### src/rtl/exc_pc_ctrl.sv
// Exception/return controller for the unpipelined core: EPC/CAUSE/STATUS, RUN/HANDLER FSM, next-PC select.
// Optional macro VECTORED_EXC_EN: handler address = HANDLER_ADDR + (ExcCode << 4) instead of a single entry.
module exc_pc_ctrl #(
    parameter logic [31:0] HANDLER_ADDR = 32'h0000_0080,
    parameter int          NUM_IRQ      = 4
) (
    input  logic               i_clk,
    input  logic               i_rst,
    input  logic [31:0]        i_fetch_pc,
    input  logic [31:0]        i_fetch_instr,
    input  logic               i_branch_taken,
    input  logic [31:0]        i_branch_target,
    input  logic               i_ovf,
    input  logic [NUM_IRQ-1:0] i_irq,
    input  logic               i_status_we,
    input  logic [31:0]        i_status_wdata,
    output logic [1:0]         o_pcsrc,
    output logic [31:0]        o_execute,
    output logic [31:0]        o_epc,
    output logic [31:0]        o_error_handler,
    output logic [31:0]        o_cause,
    output logic [31:0]        o_status,
    output logic               o_in_handler
);

    typedef enum logic {
        ST_RUN,
        ST_HANDLER
    } state_t;

    localparam logic [4:0]  EXC_INT  = 5'd0;
    localparam logic [4:0]  EXC_SYS  = 5'd8;
    localparam logic [4:0]  EXC_OVF  = 5'd12;
    localparam logic [31:0] ERET_OP  = 32'h4200_0018;

    state_t             state_q, state_d;
    logic [31:0]        epc_q;
    logic [4:0]         exc_code_q;
    logic               ie_q;
    logic               exl_q;
    logic [7:0]         im_q;
    logic [NUM_IRQ-1:0] irq_q;

    logic       is_syscall;
    logic       is_eret;
    logic       in_handler;
    logic       irq_pending;
    logic       irq_take;
    logic       take_exc;
    logic       eret_return;
    logic [4:0] exc_code_now;

    logic unused_wdata;
    assign unused_wdata = ^{i_status_wdata[31:16], i_status_wdata[7:1]};

    assign is_syscall  = (i_fetch_instr[31:26] == 6'd0) && (i_fetch_instr[5:0] == 6'h0C);
    assign is_eret     = (i_fetch_instr == ERET_OP);
    assign in_handler  = (state_q == ST_HANDLER);

    // Interrupts are level-held: a blocked cycle simply leaves them pending for the next one.
    assign irq_pending = (|(irq_q & im_q[NUM_IRQ-1:0])) & ie_q & ~in_handler;
    assign irq_take    = irq_pending & ~is_eret & ~i_branch_taken & ~i_ovf & ~is_syscall;
    assign take_exc    = i_ovf | is_syscall | irq_take;
    assign eret_return = is_eret & in_handler & ~i_ovf & ~is_syscall;

    always_comb begin
        exc_code_now = EXC_INT;
        if (i_ovf) begin
            exc_code_now = EXC_OVF;
        end else if (is_syscall) begin
            exc_code_now = EXC_SYS;
        end
    end

    always_comb begin
        state_d = state_q;
        o_pcsrc = 2'b00;
        if (take_exc) begin
            o_pcsrc = 2'b11;
            state_d = ST_HANDLER;
        end else if (eret_return) begin
            o_pcsrc = 2'b10;
            state_d = ST_RUN;
        end else if (i_branch_taken) begin
            o_pcsrc = 2'b01;
        end
    end

`ifdef VECTORED_EXC_EN
    assign o_error_handler = HANDLER_ADDR + ({27'd0, exc_code_now} << 4);
`else
    assign o_error_handler = HANDLER_ADDR;
`endif

    // A nested exception in HANDLER refreshes the cause but keeps the original return address.
    always_ff @(posedge i_clk) begin
        if (i_rst) begin
            state_q    <= ST_RUN;
            epc_q      <= '0;
            exc_code_q <= '0;
            ie_q       <= 1'b0;
            exl_q      <= 1'b0;
            im_q       <= '0;
            irq_q      <= '0;
        end else begin
            state_q <= state_d;
            irq_q   <= i_irq;
            if (take_exc) begin
                exc_code_q <= exc_code_now;
                exl_q      <= 1'b1;
                if (!in_handler) begin
                    epc_q <= i_fetch_pc;
                end
            end else if (eret_return) begin
                exl_q <= 1'b0;
            end
            if (i_status_we) begin
                ie_q <= i_status_wdata[0];
                im_q <= i_status_wdata[15:8];
            end
        end
    end

    always_comb begin
        o_cause                  = '0;
        o_cause[6:2]             = exc_code_q;
        o_cause[8 +: NUM_IRQ]    = irq_q;
    end

    assign o_status     = {16'd0, im_q, 6'd0, exl_q, ie_q};
    assign o_epc        = epc_q;
    assign o_execute    = i_branch_target;
    assign o_in_handler = in_handler;

endmodule

### config.mk
export PLATFORM = asap7
export DESIGN_NAME = exc_pc_ctrl
export DESIGN_NICKNAME = d
export VERILOG_FILES = /design/src/rtl/exc_pc_ctrl.sv
export SDC_FILE = /design/constraint.sdc
export NUM_CORES = 1
export LEC_CHECK = 0
export BUFFER_PORTS_ARGS = -buffer_cell BUFx2_ASAP7_75t_R
export CAP_MARGIN = 0
export CELL_PAD_IN_SITES_DETAIL_PLACEMENT = 1
export CELL_PAD_IN_SITES_GLOBAL_PLACEMENT = 1
export CORE_MARGIN = 1
export CORE_UTILIZATION = 29
export CORNER = TC
export CTS_BUF_LIST = BUFx16f_ASAP7_75t_R
export CTS_CLUSTER_SIZE = 28
export DETAILED_ROUTE_END_ITERATION = 10
export HOLD_SLACK_MARGIN = 6.0
export PLACE_DENSITY_LB_ADDON = 0.08
export SYNTH_ARGS = -nofsm -noshare
export SYNTH_HDL_FRONTEND = slang
export SYNTH_SLANG_ARGS = --single-unit
### constraint.sdc
# times in ps, capacitances in fF
create_clock -name i_clk -period 563 [get_ports i_clk]
set_input_delay 0 -clock i_clk [delete_from_list [all_inputs] [get_ports i_clk]]
set_output_delay 0 -clock i_clk [all_outputs]
set_load 5 [all_outputs]
==> flow_summary.json, run 1 <==
{
  "fill_cells": 1001,
  "dr_wl_m3_um": 488,
  "placed_cells": 529,
  "fin_cells": 640,
  "ir_drop_mv": 1.84,
  "worstMarginPinSlew_ps": 177,
  "dr.pass1.iters": 2,
  "synth.area.top_cells": "DFFHQNx1, BUFx2, AOI221x1, NOR2x1, INVx1",
  "final_antenna_net_count": 0,
  "h-tree-depth": 2,
  "synthCells": 362,
  "port_buffers": 132,
  "switching_share_pct": 34.4,
  "fmax_mhz": 2940,
  "crit_path_end_kind": "output pin",
  "grt_usage_pct": 7.22,
  "status": "finished, final reports clean",
  "p_sw_uw": 108,
  "intPower_uw": 207,
  "cts_inserted_buffers": 5,
  "synth_area_um2": 41.5,
  "core_area_um2": 138,
  "grt_max_degree": 37,
  "syn2layout_area_growth_pct": 36.8,
  "ys_seq_area_share_pct": 33.8,
  "hpwl_um": 795,
  "min_path_type": "in2reg",
  "fp.dieH_um": 14.0,
  "num_vias": 3442,
  "yosys.area.top_type": "DFFHQNx1",
  "final_max_slew_viol_count": 0,
  "setup_tns_ps": 0,
  "drive_gt1_share_pct": 48.6,
  "ctsResizeCount": 0,
  "rsz0062_at_grt": "no",
  "p_leak_uw": 0.0412,
  "maxCapViolations": 0,
  "top_layer_used": "M5",
  "synthFlopType": "DFFHQNx1",
  "post_drt_wl_per_cell_um": 1.85,
  "clock_sinks": 48,
  "root_buffer": "BUFx16f",
  "die_area_um2": 195,
  "drc": 0,
  "place_congestion": 0.538,
  "whs_ps": 7.21,
  "grt_overflow_total": 0,
  "first_iter_violations": 55,
  "tritoncts": "done",
  "viasPerCell": 5.38,
  "crit_arrival_ps": 340,
  "postCtsSetupBuffers": 0,
  "grt_pass1_wl_um": 1810,
  "grt_pass1_vias": 3776,
  "finalHoldViolations": 0,
  "cp-start-kind": "register",
  "synth.distinct_cells": 25,
  "ys_seq_elements": 48,
  "synth_top_area_share_pct": 33.8,
  "min_period_over_period_pct": 60.4,
  "wl_m4_um": 173,
  "die_w_um": 14.0,
  "skew_ps": 3.30,
  "period_needed_ps": 340,
  "insertion_delay_ps": 42,
  "setup_violations": 0,
  "pin_count": 300,
  "nets": 691,
  "clk_path_buf_depth": 2,
  "combPwrFrac_pct": 30.9,
  "avgSynthCellArea_um2": 0.115,
  "seq_power_share_pct": 36.7,
  "ys_warn_count": 1,
  "synthArstFlopShare_pct": 0,
  "diodes": 0,
  "p_clk_share_pct": 32.4,
  "cp_data_required_time_ps": 563,
  "wl_um": 1180,
  "critPathMaxFanout": 35,
  "drt-m2-wl_um": 407,
  "num_rows": 43,
  "relSlewSlack_pct": 44.6,
  "powerDensity_nw_per_um2": 5550,
  "worstSetupPathType": "reg2out",
  "cts.hold.buffers_added": 104,
  "start_util_pct": 30.1,
  "path_clk_slew_ps": 12
}
==> final cells by class <==
| type | count | area (um^2) | area share [%] |
|---|---|---|---|
| inverters | 63 | 2.77 | 4.89 |
| repair buffers | 237 | 17.3 | 30.5 |
| clock inverters | 2 | 0.146 | 0.257 |
| multi-input cells | 119 | 14.9 | 26.2 |
| well taps | 86 | 2.51 | 4.42 |
| tie cells | 80 | 3.50 | 6.17 |
| clock buffers | 5 | 1.60 | 2.83 |
| flip-flops and latches | 48 | 14.0 | 24.7 |
==> cell usage in the layout, fill, tap and decap left out, drive strengths merged, types with 3 or more instances in the layout <==
cell / instances
AND2: 5
DFFHQN: 48
OR2: 3
NOR2: 36
TIELO: 79
NAND2: 10
BUF: 242
OR4: 6
OA211: 9
AOI221: 32
OR3: 4
OR5: 3
AO21: 4
INV: 65
==> cell families (layout without fill, tap and decap cells) <==
logic type / after synthesis / after routing / synth area share (%)
buffers and inverters: 193 / 307 / 30.1
flip-flops: 48 / 48 / 33.8
other: 2 / 80 / 0.211
AND/OR/NAND/NOR: 68 / 68 / 14.9
AO/OA/AOI/OAI: 51 / 51 / 20.9
==> metal layers <==
layer,GRT usage (%),up-vias
M5,4.26,0
M4,4.96,139
M3,13.4,315
M1,-,1345
M6,0,0
M2,13.2,1643
M7,0,-
==> path summary, 6_finish.rpt <==
check,from,to,slack (ps),depth (start not counted)
worst max-delay path,o_in_handler,o_pcsrc[0],223,7
worst min-delay path,i_fetch_pc[5],o_epc[5],7,4
worst max register to register,o_in_handler,o_epc[15],257,4
worst min register to register,o_epc[31],o_epc[31],61,1
==> stage by stage <==
stage                     instance area (um^2)  worst slack, ps  power (uW)  util [%]
after detailed placement                  47.4              239         196      34.3
after floorplan                           44.9              294         195         -
after global placement                    47.4              242         196      34.3
after global routing                      56.7              206         325      41.1
after CTS                                 56.7              217         317      41.1
final                                     56.7              223         315      41.1
==> power groups by stage <==
stage	logic, uW	clock network [uW]	registers (uW)
detailed placement	78.5	0	118
global route	102	107	116
finish	97.4	102	115
floorplan	77.7	0	117
global placement	78.4	0	118
CTS	97.4	104	116
==> worst max-delay path, cell delays in order (launching register included) <==
cell	delay, ps
DFFHQNx1	63
INVx2	12
OR3x1	32
AOI21x1	16
OAI21x1	23
NAND2x2	83
AO21x1	36
BUFx2	28
==> state kept, by name (all words and copies together), names as in the netlist <==
register	count
exc_code_q	2
ie_q	1
im_q	8
irq_q	4
o_epc	32
o_in_handler	1
==> cell usage after synthesis (2+ instances only) <==
cell type and n:
BUFx2 124, INVx1 63, DFFHQNx1 48, NOR2x1 36
AOI221x1 32, NAND2x1 9, OA211x2 9, OR4x1 6
AND2x2 5, OR3x1 4, AO21x1 3, BUFx3 3
BUFx6f 3, OR2x2 3, OA21x2 2, OA22x2 2
OR5x1 2
No activity file was read; power rests on OpenSTA's default activity.
==> inputs of run 2 (changes only) <==
--- a/config.mk
+++ b/config.mk
@@ -10,7 +10,7 @@
 export CELL_PAD_IN_SITES_DETAIL_PLACEMENT = 1
 export CELL_PAD_IN_SITES_GLOBAL_PLACEMENT = 1
 export CORE_MARGIN = 1
-export CORE_UTILIZATION = 29
+export CORE_UTILIZATION = 24
 export CORNER = TC
 export CTS_BUF_LIST = BUFx16f_ASAP7_75t_R
 export CTS_CLUSTER_SIZE = 28
==> constraint.sdc (replaced) <==
# times in ps, capacitances in fF
create_clock -name i_clk -period 310 [get_ports i_clk]
set_input_delay 0 -clock i_clk [delete_from_list [all_inputs] [get_ports i_clk]]
set_output_delay 0 -clock i_clk [all_outputs]
set_load 5 [all_outputs]
==> flow_summary.json, run 2 (synthesized netlist as in run 1, its figures left out) <==
{
  "worstSetupPathType": "reg2reg",
  "layout_common_cells": "BUFx2, TIELOx1, INVx1",
  "worstMarginPinSlew_ps": 141,
  "setup_violations": 0,
  "crit_arrival_ps": 291,
  "final_util_pct": 34.4,
  "viasPerCell": 5.34,
  "num_vias": 3515,
  "wl_um": 1210,
  "grt_usage_pct": 6.25,
  "reg2reg_slack_ps": 42,
  "dpl_worst_slack_ps": 29.0,
  "num_rows": 48,
  "reg2reg_to": "o_epc[20]",
  "dr.pass1.iters": 2,
  "hold_start": "i_status_wdata[8]",
  "reg2regPathDepth": 5,
  "final_antenna_net_count": 0,
  "core_area_um2": 169,
  "die_area_um2": 229,
  "postCtsSetupBuffers": 0,
  "path_clk_slew_ps": 13,
  "first_iter_violations": 31,
  "rsz0062_at_grt": "no",
  "die_w_um": 15.1,
  "critPathMaxFanout": 36,
  "root_buffer": "BUFx16f",
  "hold_path_depth": 4,
  "cp_data_required_time_ps": 333,
  "cp-startpoint": "o_in_handler",
  "grt_max_degree": 37,
  "syn2layout_area_growth_pct": 40.4,
  "largest_reg_flops": 32,
  "start_util_pct": 24.5,
  "slowest_delay_ps": 64,
  "powerDensity_nw_per_um2": 10800,
  "nets": 698,
  "post_drt_wl_per_cell_um": 1.84,
  "slowest_stage": "DFFHQNx1",
  "ctsResizeCount": 0,
  "cts_inserted_buffers": 5,
  "p_leak_uw": 0.0430,
  "cp-start-kind": "register",
  "pin_count": 300,
  "worstReg2RegStart": "o_in_handler",
  "min_path_type": "in2reg",
  "clock_sinks": 48,
  "grt_pass1_vias": 3862,
  "fin_cells": 658,
  "whs_ps": 8.57,
  "status": "finished, final reports clean",
  "fmax_mhz": 3730,
  "final_max_slew_viol_count": 0,
  "relSlewSlack_pct": 56.0,
  "holdPathEnd": "im_q[0]",
  "placed_cells": 544,
  "setup_ws_ps": 42.1,
  "hpwl_um": 835,
  "cp_common_cell": "BUFx3",
  "cp_cell_sequence": "INVx2, BUFx3, AO21x2, BUFx3, AOI221x1",
  "finalHoldViolations": 0,
  "fp.dieH_um": 15.1,
  "grt_pass1_wl_um": 1810,
  "crit_path_end_kind": "register",
  "diodes": 0,
  "period_needed_ps": 268,
  "h-tree-depth": 2,
  "grt_overflow_total": 0,
  "min_period_over_period_pct": 86.4,
  "place_congestion": 0.557,
  "insertion_delay_ps": 42,
  "drive_gt1_share_pct": 49.3,
  "drc": 0,
  "maxCapViolations": 0,
  "skew_ps": 2.70,
  "ir_drop_mv": 2.88,
  "setup_tns_ps": 0,
  "cts.hold.buffers_added": 106,
  "port_buffers": 132,
  "tritoncts": "done",
  "clk_path_buf_depth": 2,
  "layout_commonest_cell": "BUFx2"
}
==> run 2: cell types whose count changed in the layout (fill, tap and decap cells not counted), sizes merged <==
cell / delta
BUF: +9
INV: -1
==> run 2: power breakdown <==
part	leakage [uW]	switching (uW)	total [uW]	internal (uW)
Sequential	0.0109	8.81	210	201
Clock	0.00371	80.6	238	157
Combinational	0.0284	117	179	61.9
==> run 2: worst max-delay path: cells and delay by family, from the launching register on <==
| family | cells | cell delay [ps] |
|---|---|---|
| flip-flops | 1 | 64 |
| AO/OA/AOI/OAI | 2 | 69 |
| buffers and inverters | 3 | 109 |
==> run 2: worst max-delay path by stage <==
stage / endpoint / slack [ps]
6_report: o_epc[20] / 42
5_1_grt: o_epc[25] / 31
4_1_cts: o_epc[20] / 38
3_5_place_dp: o_epc[24] / 29
3_3_place_gp: o_epc[21] / 29
2_1_floorplan: o_in_handler / 41
==> run 2: metrics by stage <==
stage                     cell area, um^2  total power [uW]
after floorplan                      44.9               354
after global placement               48.1               359
after detailed placement             48.1               359
after CTS                            58.2               631
after global routing                 58.2               646
final                                58.2               626
==> run 2: cell type report <==
class                   instances  area [um^2]
repair buffers                244         17.9
clock buffers                   7         2.25
flip-flops and latches         48         14.0
well taps                      96         2.80
fillers                      1118          111
clock inverters                 1        0.102
multi-input cells             119         14.9
tie cells                      80         3.50
inverters                      63         2.77
==> run 2: per-layer routing <==
layer	routed length, um	share of wire (%)	up-vias	GRT usage [%]
M6	0	0	0	0
M4	163	13	143	4.28
M1	-	-	1360	-
M3	507	42	314	11.4
M5	110	9.1	2	3.46
M2	429	35	1696	11.8
M7	0	0	-	0
